### config.mk
export PLATFORM = asap7
export DESIGN_NAME = minority_vote_collector_flat
export DESIGN_NICKNAME = d
export VERILOG_FILES = /design/src/rtl/minority_vote_collector_if.sv /design/src/rtl/minority_vote_collector.sv /design/src/flat_wrapper.sv
export SDC_FILE = /design/constraint.sdc
export NUM_CORES = 1
export LEC_CHECK = 0
export ABC_AREA = 1
export BUFFER_PORTS_ARGS = -buffer_cell BUFx4_ASAP7_75t_R
export CAP_MARGIN = 25
export CELL_PAD_IN_SITES_DETAIL_PLACEMENT = 0
export CELL_PAD_IN_SITES_GLOBAL_PLACEMENT = 2
export CORE_AREA = 1.2 1.2 9.1 9.3
export CORNER = TC
export CTS_CLUSTER_SIZE = 20
export DETAILED_ROUTE_END_ITERATION = 10
export DIE_AREA = 0 0 10.3 10.5
export MAX_ROUTING_LAYER = M5
export PLACE_DENSITY = 0.85
export SYNTH_ARGS = -nofsm -noshare
export SYNTH_HDL_FRONTEND = slang
export SYNTH_SLANG_ARGS = --single-unit
### constraint.sdc
# times in ps, capacitances in fF
create_clock -name clk -period 503 [get_ports clk]
set_input_delay 50.3 -clock clk [delete_from_list [all_inputs] [get_ports clk]]
set_output_delay 50.3 -clock clk [all_outputs]
set_load 2 [all_outputs]
### src/rtl/minority_vote_collector_if.sv
// rtl/minority_vote_collector_if.sv - vote, ballot and verdict handshake bundle
interface minority_vote_collector_if;
    logic       vote_valid;
    logic       vote_bit;
    logic       vote_ready;
    logic [3:0] ballot;
    logic       ballot_valid;
    logic       min_in;
    logic       result;
    logic       result_valid;
    logic       result_ready;

    modport master (
        input  vote_valid, vote_bit, min_in, result_ready,
        output vote_ready, ballot, ballot_valid, result, result_valid
    );

    modport slave (
        output vote_valid, vote_bit, min_in, result_ready,
        input  vote_ready, ballot, ballot_valid, result, result_valid
    );
endinterface

### src/rtl/minority_vote_collector.sv
// rtl/minority_vote_collector.sv - collects four votes into a ballot and returns the minority verdict
module minority_vote_collector #(
    parameter int TIMEOUT = 16,
    parameter int CNT_W   = 8
) (
    input  logic                      clk,
    input  logic                      rst_n,
    input  logic                      clear,
    minority_vote_collector_if.master bus,
    output logic [CNT_W-1:0]          ballot_count,
    output logic                      err_timeout
);
    localparam int TMR_W = $clog2(TIMEOUT + 1);
    localparam logic [TMR_W-1:0] TMR_LAST = TMR_W'(TIMEOUT - 1);
    localparam logic [CNT_W-1:0] CNT_MAX  = '1;

    typedef enum logic [1:0] {IDLE, COLLECT, EVAL, HOLD} stateT;

    stateT            state;
    logic [1:0]       voteIdx;
    logic [TMR_W-1:0] idleTimer;
    logic             voteAccept;
    logic             resultAccept;

    assign voteAccept   = bus.vote_valid & bus.vote_ready;
    assign resultAccept = bus.result_valid & bus.result_ready;

    always_ff @(posedge clk or negedge rst_n) begin
        if (!rst_n) begin
            state            <= IDLE;
            voteIdx          <= 2'd0;
            idleTimer        <= '0;
            bus.vote_ready   <= 1'b1;
            bus.ballot       <= 4'd0;
            bus.ballot_valid <= 1'b0;
            bus.result       <= 1'b0;
            bus.result_valid <= 1'b0;
            ballot_count     <= '0;
            err_timeout      <= 1'b0;
        end else if (clear) begin
            // Abort wins over any coincident handshake; verdict and tally are kept.
            state            <= IDLE;
            voteIdx          <= 2'd0;
            idleTimer        <= '0;
            bus.vote_ready   <= 1'b1;
            bus.ballot       <= 4'd0;
            bus.ballot_valid <= 1'b0;
            bus.result_valid <= 1'b0;
            err_timeout      <= 1'b0;
        end else begin
            err_timeout <= 1'b0;
            case (state)
                IDLE: begin
                    if (voteAccept) begin
                        bus.ballot[0] <= bus.vote_bit;
                        voteIdx       <= 2'd1;
                        idleTimer     <= '0;
                        state         <= COLLECT;
                    end
                end
                COLLECT: begin
                    if (voteAccept) begin
                        bus.ballot[voteIdx] <= bus.vote_bit;
                        voteIdx             <= voteIdx + 2'd1;
                        idleTimer           <= '0;
                        if (voteIdx == 2'd3) begin
                            bus.vote_ready   <= 1'b0;
                            bus.ballot_valid <= 1'b1;
                            state            <= EVAL;
                        end
                    end else if (idleTimer == TMR_LAST) begin
                        // The TIMEOUT-th consecutive idle cycle abandons the partial ballot.
                        bus.ballot  <= 4'd0;
                        voteIdx     <= 2'd0;
                        idleTimer   <= '0;
                        err_timeout <= 1'b1;
                        state       <= IDLE;
                    end else begin
                        idleTimer <= idleTimer + TMR_W'(1);
                    end
                end
                EVAL: begin
                    bus.result       <= bus.min_in;
                    bus.ballot_valid <= 1'b0;
                    bus.result_valid <= 1'b1;
                    state            <= HOLD;
                end
                HOLD: begin
                    if (resultAccept) begin
                        if (ballot_count != CNT_MAX) begin
                            ballot_count <= ballot_count + CNT_W'(1);
                        end
                        bus.ballot       <= 4'd0;
                        bus.result_valid <= 1'b0;
                        bus.vote_ready   <= 1'b1;
                        voteIdx          <= 2'd0;
                        state            <= IDLE;
                    end
                end
                default: state <= IDLE;
            endcase
        end
    end
endmodule
### src/flat_wrapper.sv
// flat-port wrapper written by rule: the top's interface ports become plain ports
module minority_vote_collector_flat 
#(
    parameter int TIMEOUT = 16,
    parameter int CNT_W   = 8
)
  (clk, rst_n, clear, ballot_count, err_timeout, bus_vote_valid, bus_vote_bit, bus_min_in, bus_result_ready, bus_vote_ready, bus_ballot, bus_ballot_valid, bus_result, bus_result_valid);
  minority_vote_collector_if bus_i ();
  input  logic clk;
  input  logic rst_n;
  input  logic clear;
  output logic [CNT_W-1:0] ballot_count;
  output logic err_timeout;
  input wire logic [$bits(bus_i.vote_valid)-1:0] bus_vote_valid;
  input wire logic [$bits(bus_i.vote_bit)-1:0] bus_vote_bit;
  input wire logic [$bits(bus_i.min_in)-1:0] bus_min_in;
  input wire logic [$bits(bus_i.result_ready)-1:0] bus_result_ready;
  output wire logic [$bits(bus_i.vote_ready)-1:0] bus_vote_ready;
  output wire logic [$bits(bus_i.ballot)-1:0] bus_ballot;
  output wire logic [$bits(bus_i.ballot_valid)-1:0] bus_ballot_valid;
  output wire logic [$bits(bus_i.result)-1:0] bus_result;
  output wire logic [$bits(bus_i.result_valid)-1:0] bus_result_valid;
  assign bus_i.vote_valid = bus_vote_valid;
  assign bus_i.vote_bit = bus_vote_bit;
  assign bus_i.min_in = bus_min_in;
  assign bus_i.result_ready = bus_result_ready;
  assign bus_vote_ready = bus_i.vote_ready;
  assign bus_ballot = bus_i.ballot;
  assign bus_ballot_valid = bus_i.ballot_valid;
  assign bus_result = bus_i.result;
  assign bus_result_valid = bus_i.result_valid;
  minority_vote_collector #(.TIMEOUT(TIMEOUT), .CNT_W(CNT_W)) u_core (.clk(clk), .rst_n(rst_n), .clear(clear), .bus(bus_i), .ballot_count(ballot_count), .err_timeout(err_timeout));
endmodule
==> After elaboration in Yosys (flattened, before gate mapping) <==
Index checks and enable logic that the tools add are counted.
Widths: inputs -> output; s select.
{ "classes": {"add_sub_neg": 3, "multipliers": 0, "div_mod_pow": 0, "magnitude_cmp": 2, "n_eq_ne": 12, "shift": 0, "n_mux": 41, "bitwise_logic": 3, "reduce_logical": 16} }
{ "op_table": {"columns": ["cell", "count"], "rows": [
  ["$mux 5", 4],
  ["$mux 2", 8],
  ["$mux 4", 4],
  ["$reduce_and 4->1", 4],
  ["$mux 1", 15],
  ["$ne 3x2->1 const B", 4],
  ["$reduce_bool 3->1", 4],
  ["$pmux 5 s2", 1],
  ["$add 8x1->8 const B", 1],
  ["$ne 8x8->1 const B", 1],
  ["$pmux 2 s4", 1],
  ["$eq 2x2->1 const B", 3],
  ["$pmux 1 s2", 3],
  ["$pmux 2 s3", 1],
  ["$pmux 3 s2", 1],
  ["$reduce_and 2->1", 3],
  ["$reduce_and 3->1", 2],
  ["$add 5x1->5 const B", 1],
  ["$eq 5x4->1 const B", 1],
  ["$bwmux 4", 1],
  ["$ne 4x2->1 const B", 1],
  ["$ne 4x4->1 const B", 1],
  ["$reduce_bool 4->1", 1],
  ["$lt 2x3->1 const B", 1],
  ["other kinds (9)", 10]
]} }
{ "totals": {"register_bits": 26, "latch_bits": 0, "ramBits": 0, "romBits": 0, "output_inout_bits": 17, "wordCells": 88, "n_memories": 0} }

==> Longest topological paths before layout <==
Gate-level depths: netlist of the first run.
{ "depth": {"word_depth": 8, "ltp_mapped": 8, "depth_no_buf": 8} }

==> Worst setup path after synthesis of the first run <==
Ideal clock, no wire load.
{ "synth_timing": {"path_type": "reg-to-reg", "from": "reg u_core.ballot_count[0]", "to": "reg u_core.ballot_count[0]", "arrival_ps": 211.5, "required_time_ps": 477.3, "path_slack_ps": 265.8, "stages_incl_launch_ff": 6, "path_buffers": 0, "path_cell_list": "DFFASRHQNx1 -> NOR2x1 -> NAND3x1 -> NOR2x1 -> AOI21x1 -> XOR2x1"} }
{ "synth_via": {"elab_chain_len": 2, "elab_cells_between_ends": 3} }
{ "synth_rtl": {"columns": ["item", "line", "source"], "rows": [
  ["from (decl)", "minority_vote_collector.sv:10", "output logic [CNT_W-1:0] ballot_count,"],
  ["from (signal assigned)", "minority_vote_collector.sv:91", "ballot_count <= ballot_count + CNT_W'(1);"],
  ["branches (longest 2 deep; another with $add 8x1->8)", null, null]
]} }
Parallel ways; which one is timed is not known.
A chain may end at the register's enable or synchronous reset.

==> Worst setup path in the final report of the first run <==
{ "layout_timing": {"from": "reg u_core.state[0]", "to": "reg u_core.bus.ballot[1] (netlist name)"} }
{ "layout_via": {"elab_chain_len": 3, "elab_cells_between_ends": 8} }
{ "layout_rtl": {"columns": ["item", "line", "source"], "rows": [
  ["from (decl)", "minority_vote_collector.sv:19", "stateT state;"],
  ["from (signal assigned)", "minority_vote_collector.sv:30", "state <= IDLE;"],
  ["from (signal assigned)", "minority_vote_collector.sv:42", "state <= IDLE;"],
  ["from (signal assigned)", "minority_vote_collector.sv:58", "state <= COLLECT;"],
  ["$eq 2x1->1 / $eq 2x2->1 (equally long branches)", "minority_vote_collector.sv:52", "case (state)"],
  ["$ne 4x2->1 (no source line) (tied with other cells)", null, null],
  ["$reduce_and 3->1 (no source line) / $mux 4 (equally long branches)", null, null]
]} }
Parallel ways exist; a longest one is shown, timed or not.

==> results of run 1 <==
path summary, 6_finish.rpt:
check                                                      from                                 end  slack, ps  cells after the start
worst max-delay path                u_core.state[0]$_DFFE_PN0P_    u_core.bus.ballot[1]$_DFFE_PN0P_        222                      5
worst min-delay path                                      rst_n  u_core.ballot_count[4]$_DFFE_PN0P_         16                      2
worst max register to register      u_core.state[0]$_DFFE_PN0P_    u_core.bus.ballot[1]$_DFFE_PN0P_        222                      5
worst min register to register  u_core.idleTimer[3]$_DFFE_PN0P_     u_core.idleTimer[3]$_DFFE_PN0P_         59                      1
max in group asynchronous                                 rst_n   u_core.bus.vote_ready$_DFFE_PN1P_        443                      2
min in group clk                                     bus_min_in       u_core.bus.result$_DFFE_PN0P_         32                      3
what timing repair did:
action | CTS | global route
hold endpoints to repair | 0 | 4
endpoints found under the setup margin | 0 | 0
hold buffers | 0 | 1
resized for setup | 0 | 0
cell families after synthesis:
| group | Yosys count |
|---|---|
| buffers and inverters | 35 |
| AO/OA/AOI/OAI | 44 |
| XOR/XNOR | 4 |
| other | 1 |
| AND/OR/NAND/NOR | 67 |
| flip-flops | 26 |
cell usage in the layout, fill, tap and decap left out:
cell         Yosys  layout
DFFASRHQNx1     26      26
NAND2x2          2       2
OA21x2           7       7
AO21x1           6       6
NOR2x1          14      14
XOR2x1           1       1
INVx6            1       1
INVx2            6       6
AND2x2           8       8
INVx1           25      25
AOI21x1         11      11
OAI21x1         17      17
OR2x2            1       1
AOI22x1          2       2
TIEHIx1          1      26
NOR3x2           1       1
NOR2x2           2       2
NOR3x1           3       3
NAND3x1         15      15
BUFx4            0      23
XOR2x2           3       3
NAND2x1         16      16
BUFx2            0       4
AOI211x1         1       1
AND3x1           5       5
where the power goes:
| part | internal (mW) | switching (mW) | total (mW) |
|---|---|---|---|
| combinational | 0.0362 | 0.0566 | 0.0927 |
| clock | 0.00629 | 0.0183 | 0.0246 |
| sequential | 0.0569 | 0.0145 | 0.0714 |
routing by layer:
metal	vias up	track usage, %	wire [um]
M1	636	-	-
M6	0	-	0
M2	838	10.7	179
M7	-	-	0
M3	40	10.1	201
M5	0	1.58	13
M4	12	1.06	15
area by class of cell:
cell class | count | area (um^2)
Fill cell | 344 | 31.2
Multi-Input combinational cell | 115 | 13.2
Sequential cell | 26 | 9.86
Timing Repair Buffer | 24 | 2.42
Tap cell | 58 | 1.69
Inverter | 32 | 1.56
Tie cell | 26 | 1.14
Clock buffer | 3 | 0.219
worst reg2reg max path: stages, from the launching register on:
cell	delay (ps)
DFFASRHQNx1	114
NOR3x2	47
AOI21x1	52
OAI21x1	36
OAI21x1	21
OAI21x1	13
flip-flops by register name, indices dropped and copies added, names as in the netlist:
register	cells
u_core.err_timeout	1
u_core.idleTimer	5
u_core.ballot_count	8
u_core.bus.result	1
u_core.voteIdx	2
u_core.bus.vote_ready	1
u_core.state	2
u_core.bus.result_valid	1
u_core.bus.ballot	4
u_core.bus.ballot_valid	1
==> qor.txt, run 1 <==
critical path required time: 555 ps
clock buffer depth: 2
# rows: 29
cell area after synthesis: 25.4 um^2
largest family of logic cells by synthesized area: simple AND/OR/NAND/NOR gates
leading area contributor after synthesis: DFFASRHQNx1
Avg WL per Cell: 1.44 um
DP Wirelength: 338 um
cts bufs inserted: 3
vias in the first global route: 1507
# diodes: 0
Setup WS pre-CTS: 223 ps
initial core utilization: 41.4%
simple-gate portion of the synthesized area: 30.0%
Vias: 1526
Root Buffer: BUFx2
arrival time worst endpoint: 334 ps
FMAX: 3560 MHz
setup tns final: 0 ps
Synthesis Warnings: 1
final hold violations: 0
area grow syn2layout: 18.7%
Post-DP Area: 29.8 um^2
CP Launch Type: flop
I/O pins: 24
Layout Utilization: 49.1%
CP most frequent cell: OAI21x1
Die H: 10.5 um
total setup buffers inserted after CTS: 0
Hold Crit Class: in -> async
post-synthesis xor/xnor area fraction: 2.59%
drc violations: 0
crit path kind: reg -> reg
antenna viol nets, final: 0
die footprint: 108 um^2
# port buffers: 23
cell chain of the critical path: NOR3x2 -> AOI21x1 -> OAI21x1 -> OAI21x1 -> OAI21x1
Core Area: 61.3 um^2
post-synth cell types: 25
Final #Nets: 235
Vias/cell: 5.37
Placer Congestion: 0.564
#FFs+latches synth: 26
Leak: 21.2 nW
worst-path fanout max: 7
Adder-Cell Fraction of Synth Area: 0%
fraction of layout cells with a size suffix above 1: 25.7%
GRT Residual Overflow: 0
final setup margin: 222 ps
Pwr Total: 0.189 mW
Clk Latency, worst-skew pair: 50 ps
Routed WL: 410 um
top cell type's share of synthesized area: 38.9%
pin count of the biggest net entering global routing: 27
Slew headroom: 62.9%
CTS tree: done
hold slack: 16.2 ps
count leader, synth: DFFASRHQNx1
synth top area cells: DFFASRHQNx1 39%, NAND3x1 9.5%, OAI21x1 7.8%
drt first pass iters: 3
# setup viols final: 0
clk sinks: 26
Final Critical Period: 281 ps
count of final max-slew check failures: 0
RSZ-0062 raised after global routing: no
Main synth FF type: DFFASRHQNx1
H-tree levels: 1
Mapped Cells: 177
post-route cell area: 30.1 um^2
worst vdd ir: 1.43 mV
PwrDens: 6270 nW/um^2
clock-pin transition on the worst setup and hold timing paths: 44 ps
CP peak stage delay: 114 ps
Post-synth ARST share: 100%
Seq/Total Area, Yosys: 38.9%
worst clock skew: 4.25 ps
average size of a mapped cell: 0.143 um^2
status: finished clean
DIE WIDTH: 10.3 um
Top delay family on crit path: compound AO/OA/AOI/OAI gates
Compound-Gate Fraction of Synth Area: 19.6%
period utilisation layout: 55.9%
Non-Filler Instances: 284
type of element capturing the critical path: flop
buffers and inverters on the worst path: 0
global-route wire length before repair: 685 um
placed cell count: 280
Worst-Margin Slew: 119 ps
all-layer global routing usage: 6.31%
Crit-path slowest cell: DFFASRHQNx1
Max-Cap Viols: 0
1st-iter DRT viols: 11
leading cell types by count after synthesis: 26 x DFFASRHQNx1, 25 x INVx1, 17 x OAI21x1
No activity file was read; power rests on OpenSTA's default activity.
==> run 2, diff against run 1 <==
Settings changed: CORE_AREA 1.2 1.2 9.1 9.3 to 1.2 1.2 9.9 10.1, DIE_AREA 0 0 10.3 10.5 to 0 0 11.1 11.3, PLACE_DENSITY 0.85 to 0.76.
Clock period 503 ps to 250 ps, I/O delays scaled along.
==> run 2 against run 1 <==
Utilization decreased by 6.5 points. Count of clock-buffer cells in the layout unchanged. Critical path depth increased by 2. Register-to-register slack got worse by 210 ps. Sequential share of layout area decreased by 1.8 points.
==> qor.txt, run 2 (synthesized netlist as in run 1, its figures left out) <==
# diodes: 0
# setup viols final: 0
clock-pin transition on the worst setup and hold timing paths: 49 ps
arrival time worst endpoint: 274 ps
Top Registers: u_core.ballot_count x8, u_core.idleTimer x5, u_core.bus.ballot x4
# port buffers: 23
final hold violations: 0
worst-path fanout max: 9
die footprint: 125 um^2
placed cell count: 297
H-tree levels: 1
Core Area: 74.6 um^2
worst vdd ir: 2.69 mV
highest-count cells in the layout ignoring fill and taps: 26 x DFFASRHQNx1, 26 x TIEHIx1, 25 x INVx1, 23 x BUFx4, 17 x OAI21x1
global-route wire length before repair: 713 um
Avg WL per Cell: 1.39 um
period utilisation layout: 96.1%
antenna viol nets, final: 0
hold_sp: bus_vote_bit
Worst-Margin Slew: 119 ps
Top delay family on crit path: flip-flops
Vias/cell: 5.40
launch point of the worst path: u_core.state[1]$_DFFE_PN0P_
CP Launch Type: flop
Non-Filler Instances: 306
Reg-to-Reg Start: u_core.state[1]$_DFFE_PN0P_
initial core utilization: 34.0%
I/O pins: 24
buffers and inverters on the worst path: 2
status: finished clean
cell chain of the critical path: BUFx6f -> INVx1 -> NOR3x1 -> NAND2x2 -> OAI21x1 -> NOR2x1 -> AOI21x1
Max-Cap Viols: 0
Hold Crit Class: in -> reg
setup tns final: 0 ps
FMAX: 4160 MHz
clk sinks: 26
Root Buffer: BUFx2
Crit-path slowest cell: DFFASRHQNx1
PwrDens: 12800 nW/um^2
Most flops, register: u_core.ballot_count
worst clock skew: 6.10 ps
RSZ-0062 raised after global routing: no
pin count of the biggest net entering global routing: 27
fraction of layout cells with a size suffix above 1: 31.0%
Setup WS pre-CTS: 13.2 ps
DP Wirelength: 348 um
clock buffer depth: 2
Clk Latency, worst-skew pair: 53 ps
Placer Congestion: 0.556
crit path kind: reg -> reg
Leak: 23.8 nW
all-layer global routing usage: 5.71%
CTS tree: done
Final #Nets: 250
drt first pass iters: 2
Die H: 11.3 um
CP peak stage delay: 67 ps
DIE WIDTH: 11.1 um
type of element capturing the critical path: flop
hold slack: 9.85 ps
Slew headroom: 62.8%
Vias: 1651
GRT Residual Overflow: 0
Routed WL: 425 um
area grow syn2layout: 25.5%
1st-iter DRT viols: 24
final setup margin: 9.70 ps
drc violations: 0
Reg2Reg Setup Slack: 10 ps
cts bufs inserted: 3
count of final max-slew check failures: 0
critical path required time: 284 ps
# rows: 32
max reg flops: 8
Final Critical Period: 240 ps
vias in the first global route: 1568
Fill cells: 413
run 2: what timing repair did:
| action | in CTS | in global routing |
|---|---|---|
| gates resized for setup | 0 | 1 |
| hold buffers | 2 | 1 |
| setup endpoints to repair | 0 | 3 |
| endpoints found under the hold margin | 26 | 1 |
| setup buffers | 0 | 2 |
run 2: routing by layer:
metal	vias up	share of wire, %	global-route usage (%)	routed length [um]
M7	-	0	-	0
M6	0	0	-	0
M1	666	-	-	-
M5	0	3.5	1.29	15
M2	917	44	10.6	189
M4	16	4.9	1.28	21
M3	52	46	8.21	197
run 2: worst register-to-register path, stage by stage (launching register included):
cell and delay (ps):
DFFASRHQNx1 67, BUFx6f 26, INVx1 14, NOR3x1 24, NAND2x2 21, OAI21x1 31
NOR2x1 22, AOI21x1 15
run 2: area by class of cell:
class | instances | area [um^2] | area share, %
Tap cell | 64 | 1.87 | 5.86
Multi-Input combinational cell | 115 | 13.3 | 41.8
Clock inverter | 1 | 0.0729 | 0.229
Sequential cell | 26 | 9.86 | 31.0
Tie cell | 26 | 1.14 | 3.57
Timing Repair Buffer | 39 | 3.82 | 12.0
Inverter | 32 | 1.56 | 4.90
Clock buffer | 3 | 0.219 | 0.687
run 2: per-stage QoR:
stage | util, % | instance area, um^2 | power [mW]
2_1_floorplan | - | 26.5 | 0.311
3_3_place_gp | 41.6 | 31.1 | 0.354
3_5_place_dp | 41.6 | 31.1 | 0.353
4_1_cts | 42.2 | 31.5 | 0.407
5_1_grt | 42.6 | 31.8 | 0.426
6_report | 42.6 | 31.8 | 0.408
run 2: final timing paths:
check                                                     endpoint  cells past startpoint
min in group asynchronous       u_core.ballot_count[4]$_DFFE_PN0P_                      3
worst max-delay path                 u_core.voteIdx[0]$_DFFE_PN0P_                      7
worst max register to register       u_core.voteIdx[0]$_DFFE_PN0P_                      7
worst min register to register     u_core.idleTimer[3]$_DFFE_PN0P_                      1
worst min-delay path              u_core.bus.ballot[2]$_DFFE_PN0P_                      3
max in group asynchronous        u_core.bus.vote_ready$_DFFE_PN1P_                      3
run 2: report_power, final:
| group | internal (mW) | leakage (nW) | switching (mW) |
|---|---|---|---|
| clock | 0.0143 | 0.281 | 0.0400 |
| combinational | 0.0910 | 19.6 | 0.133 |
| sequential | 0.114 | 3.94 | 0.0150 |
==> run 3, diff against run 2 <==
Settings changed: MAX_ROUTING_LAYER M5 to unset, PLACE_DENSITY 0.76 to unset, PLACE_DENSITY_LB_ADDON set to 0.1.
==> run 3 against run 2 <==
Die area stayed put. Hold slack worse by 4.5 ps. Clock skew is 0.18 ps higher. Non-clock buffer count is 1 higher. Utilization is 0.16 points higher. Largest cell class unchanged.
==> qor.txt, run 3 (synthesized netlist as in run 1, its figures left out) <==
area grow syn2layout: 25.9%
GRT Residual Overflow: 0
fraction of layout cells with a size suffix above 1: 30.9%
DP Wirelength: 381 um
max reg flops: 8
highest-count cells in the layout ignoring fill and taps: 26 x DFFASRHQNx1, 26 x TIEHIx1, 25 x INVx1, 23 x BUFx4, 17 x OAI21x1
RSZ-0062 raised after global routing: no
crit path kind: reg -> reg
CTS resizes: 0
Core Area: 74.6 um^2
reg2reg end: u_core.voteIdx[0]$_DFFE_PN0P_
Post-DP Area: 30.9 um^2
drc violations: 0
Most flops, register: u_core.ballot_count
Slew headroom: 64.0%
Final Critical Period: 237 ps
# rows: 32
count of final max-slew check failures: 0
# setup viols final: 0
Vias/cell: 5.58
Avg WL per Cell: 1.55 um
Final #Nets: 251
# diodes: 0
Layout Utilization: 42.8%
CTS tree: done
FMAX: 4230 MHz
PwrDens: 13200 nW/um^2
Hold Crit Class: in -> async
Clk Latency, worst-skew pair: 53 ps
global-route wire length before repair: 809 um
final hold violations: 0
critical path required time: 289 ps
setup tns final: 0 ps
# port buffers: 23
Routed WL: 477 um
r2r worst-path depth: 7
Die H: 11.3 um
type of element capturing the critical path: flop
Top Registers: u_core.ballot_count x8, u_core.idleTimer x5, u_core.bus.ballot x4
post-route cell area: 31.9 um^2
CP Launch Type: flop
die footprint: 125 um^2
DIE WIDTH: 11.1 um
pin count of the biggest net entering global routing: 26
cts bufs inserted: 3
Worst-Margin Slew: 115 ps
worst-path fanout max: 9
Reg2Reg Setup Slack: 13 ps
Placer Congestion: 0.532
Vias: 1714
H-tree levels: 1
initial core utilization: 34.0%
I/O pins: 24
worst vdd ir: 2.97 mV
vias in the first global route: 1672
clock-pin transition on the worst setup and hold timing paths: 48 ps
1st-iter DRT viols: 34
clk sinks: 26
Leak: 23.9 nW
Pwr Total: 0.422 mW
all-layer global routing usage: 5.02%
hold slack: 5.32 ps
drt first pass iters: 2
status: finished clean
Reg-to-Reg Start: u_core.state[1]$_DFFE_PN0P_
Max-Cap Viols: 0
clock buffer depth: 2
antenna viol nets, final: 0
worst clock skew: 6.28 ps
period utilisation layout: 94.7%
Root Buffer: BUFx2
arrival time worst endpoint: 276 ps
## run 3: cell count changes in the layout (fill, tap and decap cells not counted), sizes merged
cell	change
BUF	+2
INV	-1
## run 3: where the power goes
part	switching (mW)	internal, mW	leakage, nW
combinational	0.136	0.0928	19.5
clock	0.0393	0.0259	0.443
sequential	0.0138	0.114	3.94
total	0.189	0.233	23.9
## run 3: repair_timing
item	4_1_cts	5_1_grt
setup buffers	0	4
endpoints found under the setup margin	0	2
hold endpoints to repair	26	0
hold buffers	4	0
## run 3: layout make-up
cell class | count | area [um^2]
clock buffers | 4 | 0.394
fillers | 397 | 42.7
inverters | 32 | 1.56
multi-input cells | 115 | 13.2
flip-flops and latches | 26 | 9.86
well taps | 64 | 1.87
tie cells | 26 | 1.14
repair buffers | 40 | 3.89
## run 3: per-stage QoR
stage                     setup WS (ps)  std cells
after floorplan                    12.8        202
after global placement             10.7        295
after detailed placement           8.65        295
after CTS                          4.84        303
after global routing              0.460        307
final                              13.3        307
## run 3: worst max path at each step
stage	start	endpoint
global route	u_core.state[1]$_DFFE_PN0P_	u_core.voteIdx[0]$_DFFE_PN0P_
floorplan	u_core.ballot_count[0]$_DFFE_PN0P_	u_core.ballot_count[0]$_DFFE_PN0P_
CTS	u_core.bus.vote_ready$_DFFE_PN1P_	u_core.voteIdx[0]$_DFFE_PN0P_
finish	u_core.state[1]$_DFFE_PN0P_	u_core.voteIdx[0]$_DFFE_PN0P_
detailed placement	u_core.bus.vote_ready$_DFFE_PN1P_	u_core.voteIdx[0]$_DFFE_PN0P_
global placement	u_core.bus.vote_ready$_DFFE_PN1P_	u_core.voteIdx[0]$_DFFE_PN0P_
## run 3: metal layers
layer	part of all wire [%]	routed length, um	GRT usage, %	vias up
M1	-	-	-	669
M2	43	206	11.5	969
M3	49	234	10.0	59
M4	5.5	26	1.64	17
M5	2.1	10	1.25	0
M6	0	0	0	0
M7	0	0	0	-
## run 3: critical path: stages, from the launching register on
cell	delay [ps]
DFFASRHQNx1	67
BUFx6f	26
INVx1	13
NOR3x1	20
NAND2x1	26
OAI21x1	33
NOR2x1	22
AOI21x1	15
